[src/rtl/abc_window_seq_gen_pkg.sv]
`default_nettype none
// ------------------------------------------------------------------
// abc_seq_pkg : shared state encoding and default widths
// Rev 1.0
// ------------------------------------------------------------------
package abc_seq_pkg;

  localparam int DEFAULT_LEN_W   = 4;
  localparam int DEFAULT_TRAIL_W = 3;
  localparam int DEFAULT_DEF_LEN = 2;

  typedef enum logic [1:0] {
    IDLE   = 2'd0,
    BMARK  = 2'd1,
    CBURST = 2'd2,
    TRAIL  = 2'd3
  } state_t;

endpackage
`default_nettype wire

[src/rtl/abc_window_seq_gen_if.sv]
`default_nettype none
// ------------------------------------------------------------------
// abc_window_seq_gen_if : request inputs and a/b/c window outputs
// Rev 1.0
// ------------------------------------------------------------------
interface abc_window_seq_gen_if #(
  parameter int LEN_W   = 4,
  parameter int TRAIL_W = 3
);
  logic               start_i;
  logic [LEN_W-1:0]   burst_len_i;
  logic [TRAIL_W-1:0] trail_i;
  logic               abort_i;
  logic               a_o;
  logic               b_o;
  logic               c_o;
  logic               busy_o;
  logic               done_o;
  logic               aborted_o;

  modport master (
    output start_i, burst_len_i, trail_i, abort_i,
    input  a_o, b_o, c_o, busy_o, done_o, aborted_o
  );

  modport slave (
    input  start_i, burst_len_i, trail_i, abort_i,
    output a_o, b_o, c_o, busy_o, done_o, aborted_o
  );
endinterface
`default_nettype wire

[src/rtl/abc_window_seq_gen_seq_down_cnt.sv]
`default_nettype none
// ------------------------------------------------------------------
// seq_down_cnt : loadable down counter with last/zero flags
// Rev 1.0
// ------------------------------------------------------------------
module seq_down_cnt #(
  parameter int WIDTH = 4
) (
  input  wire logic             clk,
  input  wire logic             rst,
  input  wire logic             load,
  input  wire logic [WIDTH-1:0] load_val,
  input  wire logic             dec,
  output logic                  last,
  output logic                  zero
);

  logic [WIDTH-1:0] count;

  // Decrement saturates at zero so the count can never wrap.
  always_ff @(posedge clk or posedge rst) begin
    if (rst) begin
      count <= '0;
    end else if (load) begin
      count <= load_val;
    end else if (dec && (count != '0)) begin
      count <= count - 1'b1;
    end
  end

  assign last = (count == WIDTH'(1));
  assign zero = (count == '0);

endmodule
`default_nettype wire

[src/rtl/abc_window_seq_gen.sv]
`default_nettype none
// ------------------------------------------------------------------
// abc_window_seq_gen : drives a window, b marker, c burst, trailing a
// Rev 1.0
// ------------------------------------------------------------------
module abc_window_seq_gen
  import abc_seq_pkg::*;
#(
  parameter int LEN_W   = DEFAULT_LEN_W,
  parameter int TRAIL_W = DEFAULT_TRAIL_W,
  parameter int DEF_LEN = DEFAULT_DEF_LEN
) (
  input wire logic clk,
  input wire logic rst,
  abc_window_seq_gen_if.slave bus
);

  localparam logic [LEN_W-1:0] DEF_LEN_V = LEN_W'(DEF_LEN);

  state_t           state, next_state;
  logic [LEN_W-1:0] len_sel;
  logic             burst_load, burst_dec, burst_last, burst_zero;
  logic             trail_load, trail_dec, trail_last, trail_zero;
  logic             done_next, abort_next;
  logic             a_q, b_q, c_q, busy_q, done_q, aborted_q;

  assign len_sel = (bus.burst_len_i == '0) ? DEF_LEN_V : bus.burst_len_i;

  seq_down_cnt #(.WIDTH(LEN_W)) u_burst_cnt (
    .clk(clk), .rst(rst),
    .load(burst_load), .load_val(len_sel), .dec(burst_dec),
    .last(burst_last), .zero(burst_zero)
  );

  seq_down_cnt #(.WIDTH(TRAIL_W)) u_trail_cnt (
    .clk(clk), .rst(rst),
    .load(trail_load), .load_val(bus.trail_i), .dec(trail_dec),
    .last(trail_last), .zero(trail_zero)
  );

  always_ff @(posedge clk or posedge rst) begin
    if (rst) begin
      state <= IDLE;
    end else begin
      state <= next_state;
    end
  end

  // Both counters load at the accepted start, which doubles as the latch.
  always_comb begin
    next_state = state;
    burst_load = 1'b0;
    trail_load = 1'b0;
    burst_dec  = 1'b0;
    trail_dec  = 1'b0;
    done_next  = 1'b0;
    abort_next = 1'b0;
    case (state)
      IDLE: begin
        if (bus.start_i) begin
          next_state = BMARK;
          burst_load = 1'b1;
          trail_load = 1'b1;
        end
      end
      BMARK: begin
        if (bus.abort_i) begin
          next_state = IDLE;
          abort_next = 1'b1;
        end else begin
          next_state = CBURST;
        end
      end
      CBURST: begin
        if (bus.abort_i) begin
          next_state = IDLE;
          abort_next = 1'b1;
        end else begin
          burst_dec = 1'b1;
          if (burst_last || burst_zero) begin
            if (trail_zero) begin
              next_state = IDLE;
              done_next  = 1'b1;
            end else begin
              next_state = TRAIL;
            end
          end
        end
      end
      TRAIL: begin
        if (bus.abort_i) begin
          next_state = IDLE;
          abort_next = 1'b1;
        end else begin
          trail_dec = 1'b1;
          if (trail_last || trail_zero) begin
            next_state = IDLE;
            done_next  = 1'b1;
          end
        end
      end
      default: next_state = IDLE;
    endcase
  end

  // Outputs are registered from the next state so edges are glitch-free.
  always_ff @(posedge clk or posedge rst) begin
    if (rst) begin
      a_q       <= 1'b0;
      b_q       <= 1'b0;
      c_q       <= 1'b0;
      busy_q    <= 1'b0;
      done_q    <= 1'b0;
      aborted_q <= 1'b0;
    end else begin
      a_q       <= (next_state != IDLE);
      b_q       <= (next_state == BMARK);
      c_q       <= (next_state == CBURST);
      busy_q    <= (next_state != IDLE);
      done_q    <= done_next;
      aborted_q <= abort_next;
    end
  end

  assign bus.a_o       = a_q;
  assign bus.b_o       = b_q;
  assign bus.c_o       = c_q;
  assign bus.busy_o    = busy_q;
  assign bus.done_o    = done_q;
  assign bus.aborted_o = aborted_q;

endmodule
`default_nettype wire

[src/flat_wrapper.sv]
// flat-port wrapper written by rule: the top's interface ports become plain ports
module abc_window_seq_gen_flat import abc_seq_pkg::*;
#(
  parameter int LEN_W   = DEFAULT_LEN_W,
  parameter int TRAIL_W = DEFAULT_TRAIL_W,
  parameter int DEF_LEN = DEFAULT_DEF_LEN
)
  (clk, rst, bus_start_i, bus_burst_len_i, bus_trail_i, bus_abort_i, bus_a_o, bus_b_o, bus_c_o, bus_busy_o, bus_done_o, bus_aborted_o);
  abc_window_seq_gen_if #(.LEN_W(LEN_W), .TRAIL_W(TRAIL_W)) bus_i ();
  input wire logic clk;
  input wire logic rst;
  input wire logic [$bits(bus_i.start_i)-1:0] bus_start_i;
  input wire logic [$bits(bus_i.burst_len_i)-1:0] bus_burst_len_i;
  input wire logic [$bits(bus_i.trail_i)-1:0] bus_trail_i;
  input wire logic [$bits(bus_i.abort_i)-1:0] bus_abort_i;
  output wire logic [$bits(bus_i.a_o)-1:0] bus_a_o;
  output wire logic [$bits(bus_i.b_o)-1:0] bus_b_o;
  output wire logic [$bits(bus_i.c_o)-1:0] bus_c_o;
  output wire logic [$bits(bus_i.busy_o)-1:0] bus_busy_o;
  output wire logic [$bits(bus_i.done_o)-1:0] bus_done_o;
  output wire logic [$bits(bus_i.aborted_o)-1:0] bus_aborted_o;
  assign bus_i.start_i = bus_start_i;
  assign bus_i.burst_len_i = bus_burst_len_i;
  assign bus_i.trail_i = bus_trail_i;
  assign bus_i.abort_i = bus_abort_i;
  assign bus_a_o = bus_i.a_o;
  assign bus_b_o = bus_i.b_o;
  assign bus_c_o = bus_i.c_o;
  assign bus_busy_o = bus_i.busy_o;
  assign bus_done_o = bus_i.done_o;
  assign bus_aborted_o = bus_i.aborted_o;
  abc_window_seq_gen #(.LEN_W(LEN_W), .TRAIL_W(TRAIL_W), .DEF_LEN(DEF_LEN)) u_core (.clk(clk), .rst(rst), .bus(bus_i));
endmodule
[config.mk]
export PLATFORM = ihp-sg13g2
export DESIGN_NAME = abc_window_seq_gen_flat
export DESIGN_NICKNAME = d
export VERILOG_FILES = /design/src/rtl/abc_window_seq_gen_pkg.sv /design/src/rtl/abc_window_seq_gen_if.sv /design/src/rtl/abc_window_seq_gen_seq_down_cnt.sv /design/src/rtl/abc_window_seq_gen.sv /design/src/flat_wrapper.sv
export SDC_FILE = /design/constraint.sdc
export NUM_CORES = 1
export LEC_CHECK = 0
export ABC_CLOCK_PERIOD_IN_PS = 1150
export BUFFER_PORTS_ARGS = -buffer_cell sg13g2_buf_2
export CORE_AREA = 18 18 81 84
export CTS_BUF_LIST = sg13g2_buf_4 sg13g2_buf_8
export CTS_CLUSTER_SIZE = 4
export DETAILED_ROUTE_END_ITERATION = 8
export DIE_AREA = 0 0 99 102
export SETUP_SLACK_MARGIN = 0.05
export SYNTH_ARGS = -nofsm -noshare
export SYNTH_HDL_FRONTEND = slang
export SYNTH_SLANG_ARGS = --single-unit
[constraint.sdc]
create_clock -name clk -period 1.15 [get_ports clk]
set_input_delay 0.115 -clock clk [delete_from_list [all_inputs] [get_ports clk]]
set_output_delay 0.115 -clock clk [all_outputs]
set_load 0.02 [all_outputs]
* Word-level counts from Yosys, hierarchy flattened
Index checks and enable logic that the tools add are counted.
** Word-level totals
- Flip-flop bits (word level) :: 14
- Output and inout bits :: 6
** Cells by class
- Equal/unequal tests :: 7
- Add/sub/neg operators :: 2
- Reductions and logical operators :: 14
- Multiplexer cells :: 26
** Operator list (number)
- two-way mux 2 bit :: 7
- two-way mux 1 bit :: 12
- two-way mux 4 bit :: 3
- zero test 4 bit :: 2
- one-hot mux 2 bit (4 select lines) :: 1
- == test 2 bit (second input constant) :: 3
- two-way mux 3 bit :: 2
- nonzero test 2 bit :: 3
- == test 2 x 1 -> 1 bit (second input constant) :: 2
- == test 4 x 1 -> 1 bit (second input constant) :: 1
- nonzero test 4 bit :: 1
- subtractor 4 x 1 -> 4 bit (second input constant) :: 1
- == test 3 x 1 -> 1 bit (second input constant) :: 1
- zero test 3 bit :: 1
- nonzero test 3 bit :: 1
- OR reduction 3 bit :: 1
- subtractor 3 x 1 -> 3 bit (second input constant) :: 1
- logical AND 1 bit :: 2
- zero test 2 bit :: 1
- logical OR 1 bit :: 2
- one-hot mux 1 bit (2 select lines) :: 1

* Longest topological paths before layout
- Word-level depth :: 6
- Mapped depth :: 6

* Modules after synthesis
Synthesis repeated with hierarchy kept, for this count alone.
** Second synthesis, totals
- Cell total of the unflattened synthesis :: 80
- Area total of the unflattened synthesis :: 1313.6 µm²
** By module, submodules not included
- abc_window_seq_gen :: instances 1, cells each 34, seq. area each 342.9 µm², area each 587.9 µm²
- seq_down_cnt at u_core.u_burst_cnt :: instances 1, cells each 26, seq. area each 196.0 µm², area each 417.3 µm²
- seq_down_cnt at u_core.u_trail_cnt :: instances 1, cells each 20, seq. area each 147.0 µm², area each 308.4 µm²

* Least setup slack after synthesis
Ideal clock, no wire load.
- Path type :: register to register
- Start point :: reg u_core.state[0]
- End point :: reg u_core.u_trail_cnt.count[1]
- Path slack :: 348 ps
- Required time :: 1028 ps
- Arrival :: 681 ps
- Stages on the path, launching flop included :: 6
- Cell sequence :: dfrbpq_1 nand3b_1 buf_8 o21ai_1 nor2b_1 o21ai_1
** On the way
- Cells in the longest elaborated chain, start to end :: 4
- Elaborated cells on any way between the ends :: 7
- Those cells by class :: eq/ne (1); mux (3); reduce/logical (3)
** Ends and longest elaborated chain
- start, declared :: RTL line abc_window_seq_gen.sv:20 : state_t state, next_state;
- start signal, assigned :: RTL line abc_window_seq_gen.sv:45 : state <= next_state;
- == test 2 bit :: RTL line abc_window_seq_gen.sv:58 : case (state)
- two-way mux 1 bit :: RTL line abc_window_seq_gen.sv:58
- logical AND 1 bit :: RTL line abc_window_seq_gen_seq_down_cnt.sv:26 : end else if (dec && (count != '0)) begin
- nonzero test 2 bit (no source line)
- end signal, assigned :: RTL line abc_window_seq_gen_seq_down_cnt.sv:25 : count <= load_val;
- end signal, assigned :: RTL line abc_window_seq_gen_seq_down_cnt.sv:27 : count <= count - 1'b1;
- end, declared :: RTL line abc_window_seq_gen_seq_down_cnt.sv:18 : logic [WIDTH-1:0] count;
Parallel ways exist; a longest one is shown, timed or not.
A chain may end at the register's enable or synchronous reset.

* Worst setup path after layout
- Start point :: reg u_core.state[0]
- End point :: reg u_core.c_q (netlist: u_core.bus.c_o)
** On the way
- Cells in the longest elaborated chain, start to end :: 4
- Elaborated cells on any way between the ends :: 11
- Those cells by class :: eq/ne (4); mux (6); reduce/logical (1)
** Ends and longest elaborated chain
- two-way mux 2 bit (on tied branches) :: RTL line abc_window_seq_gen.sv:96, abc_window_seq_gen.sv:80
- two-way mux 2 bit (on tied branches) :: RTL line abc_window_seq_gen.sv:91, abc_window_seq_gen.sv:75
- one-hot mux 2 bit (4 select lines) * :: RTL line abc_window_seq_gen.sv:58
- == test 2 bit * :: RTL line abc_window_seq_gen.sv:118 : c_q <= (next_state == CBURST);
- end signal, assigned :: RTL line abc_window_seq_gen.sv:118
- end, declared :: RTL line abc_window_seq_gen.sv:25 : logic a_q, b_q, c_q, busy_q, done_q, aborted_q;
Every way passes the cells marked *; elsewhere a longest branch is shown, timed or not.

==> results.toml <==
[layout]
drive_gt1_share_pct = 27.8
num_antenna_cells = 0
fin_area_sq_mm = 0.00148
final_nets = 110
area_growth_pct = 12.4
final_util_pct = 36.8

[sta]
finalCritPeriodShare_pct = 81.2
slew_headroom_pct = 93.4
setup_violations = 0
fmax_mhz = 1070
report.final.slew_viol_count = 0
tightest_slew_ns = 0.165
rsz0062_at_grt = "no"
hold_ws_ns = 0.0937
drv_fanout = 0
hold_viol = 0
layout_min_cycle_time_ns = 0.934
tns_ns = 0
skew_ns = 0.00503

[synth]
synth-seq-area-share_pct = 52.2
syn_area_per_cell_sq_um = 17.1
synth_cell_types = 25
yosysTopAreaCell = "dfrbpq_1"
synth_fp_nets = 88
ys.warnings.count = 1
synth_common_cells = "dfrbpq_1, o21ai_1, nand2_1"
yosysTopAreaCellShare_pct = 52.2
ys_seq_elements = 14
synth-main-ff-cell = "dfrbpq_1"
syn-cell-area_sq_mm = 0.00131
synth_area_leaders = "dfrbpq_1, o21ai_1, nor3_1, nand2_1, buf_8"
syn_inst = 77
synth_most_common_cell = "dfrbpq_1"

[power_and_ir_drop]
ir_drop_uv = 9480
power_density_mw_per_mm2 = 1170
switching_share_pct = 28.6
leakage_nw = 162
totalPowerFinal_w = 0.00172
p_clk_share_pct = 11.3
internal_power_w = 0.00123
power_frac_comb_pct = 27.0
p_seq_share_pct = 61.7
p_switching_w = 0.000492

[clock_tree]
root_buffer = "buf_4"
clock_sinks = 14
cts_htree_levels = 1
cts.clk_slew.worst_paths_ns = 0.05
cts_hold_buf = 0
clkLatencyLatePin_ns = 0.18
cts.path.max_buffers = 2
cts_setup_buffers = 0
tritoncts = "done"
postCtsResizedCells = 0
cts_buffers = 3

[flow_run]
drv_cap = 0

[setup_path]
path_buf_inv = 1
critical-path-max-stage-delay_ns = 0.24
worstSetupEndpointType = "flop"
start_kind = "flop"
worstPathMaxFanout = 8
worst_ep_arrival_time_ns = 0.99
path_cells = "nand3b_1 > buf_1 > nor2_1 > o21ai_1 > nor2b_1"
cp_slowest_cell = "dfrbpq_1"
crit_type = "reg -> reg"
crit_required_ns = 1.20
path_delay_family = "simple AND/OR/NAND/NOR gates"

[global_routing]
overflow = 0
grt_pass1_wl_um = 3530
antenna_found_initial = 0
first_global_vias = 600
grt_use_total_pct = 3.27
grt_max_degree = 9

[placed_design]
placed_area_sq_mm = 0.00143
io_buffer_count = 16
hpwl_um = 1650
gp_congestion = 0.471

[drt]
post_drt_wl_per_cell_um = 22.2
drt_iter0_markers = 30
dr.pass1.iters = 4
viasPerCell = 5.97
vias = 579
ant_nets = 0
routed_wl_um = 2150
drc = 0

[die]
design.core.area_sq_mm = 0.00401
num_tap_cells = 0
num_rows = 17
die_area_sq_mm = 0.0101
dieWidth_um = 99
start_util_pct = 32.8
die_height_um = 102
pin_count = 17

[outcome]
status = "complete, no violations"

[hold_path]
min-delay-path-class = "in -> reg"
flip-flops by register name, indices dropped and copies added (netlist names):
register,cells
u_core.bus.done_o,1
u_core.state,2
u_core.bus.b_o,1
u_core.bus.aborted_o,1
u_core.u_burst_cnt.count,4
u_core.bus.c_o,1
u_core.u_trail_cnt.count,3
u_core.bus.a_o,1
placed cells by master, fill, tap and decap left out, drive strengths merged:
cell,n
o21ai,11
inv,4
nand4,1
a21oi,5
nor2b,5
or2,3
buf,23
nor2,5
or3,1
nor3,7
nand3b,1
and2,1
dfrbpq,14
nand3,1
nor4,4
a21o,1
nand2,8
nand2b,2
final cells by class:
type / instances / area [sq um]
inverters: 4 / 23.6
multi-input cells: 56 / 550
repair buffers: 20 / 174
flip-flops and latches: 14 / 686
fillers: 272 / 2530
clock buffers: 3 / 43.5
worst reg2reg max path, stage delays in order, from the launching register on:
cell,delay (ns)
dfrbpq_1,0.24
nand3b_1,0.06
buf_1,0.17
nor2_1,0.07
o21ai_1,0.15
nor2b_1,0.13
worst paths after layout:
path,slack (ns),startpoint,end,cells after the start
hold / removal,0.09,bus_trail_i[0],u_core.u_trail_cnt.count[0],3
setup / recovery,0.22,u_core.state[0],u_core.bus.c_o,5
max in group asynchronous,0.70,rst,u_core.state[1],3
hold reg to reg,0.35,u_core.u_trail_cnt.count[2],u_core.bus.done_o,2
setup reg to reg,0.22,u_core.state[0],u_core.bus.c_o,5
min in group asynchronous,0.24,rst,u_core.u_burst_cnt.count[3],2
stage by stage:
stage          setup WS, ns  cells
6_report              0.216     97
5_1_grt               0.121     97
4_1_cts               0.216     97
3_5_place_dp          0.231     94
3_3_place_gp          0.232     94
2_1_floorplan         0.348     77
metal layers:
layer | GRT usage (%) | vias up | routed length [um]
Metal1 | - | 317 | -
Metal2 | 8.70 | 252 | 1190
Metal3 | 4.79 | 10 | 922
Metal4 | 0 | 0 | 45
Metal5 | 0 | - | 0
power groups by stage:
stage	registers [W]	logic (W)	clock network, W
floorplan	0.00108	0.000338	0
global placement	0.00106	0.000465	0
detailed placement	0.00107	0.000467	0
CTS	0.00106	0.000470	0.000204
global route	0.00108	0.000526	0.000227
finish	0.00106	0.000465	0.000195
kinds of logic (layout without fill, tap and decap cells):
| family | count (synthesis) | after routing | synth area share, % |
|---|---|---|---|
| buffers and inverters | 7 | 27 | 5.94 |
| DFF | 14 | 14 | 52.2 |
| and+or+nand+nor | 39 | 39 | 29.8 |
| AOI/OAI and AO/OA | 17 | 17 | 12.0 |
Note: power is estimated with default switching activity, not from simulation.
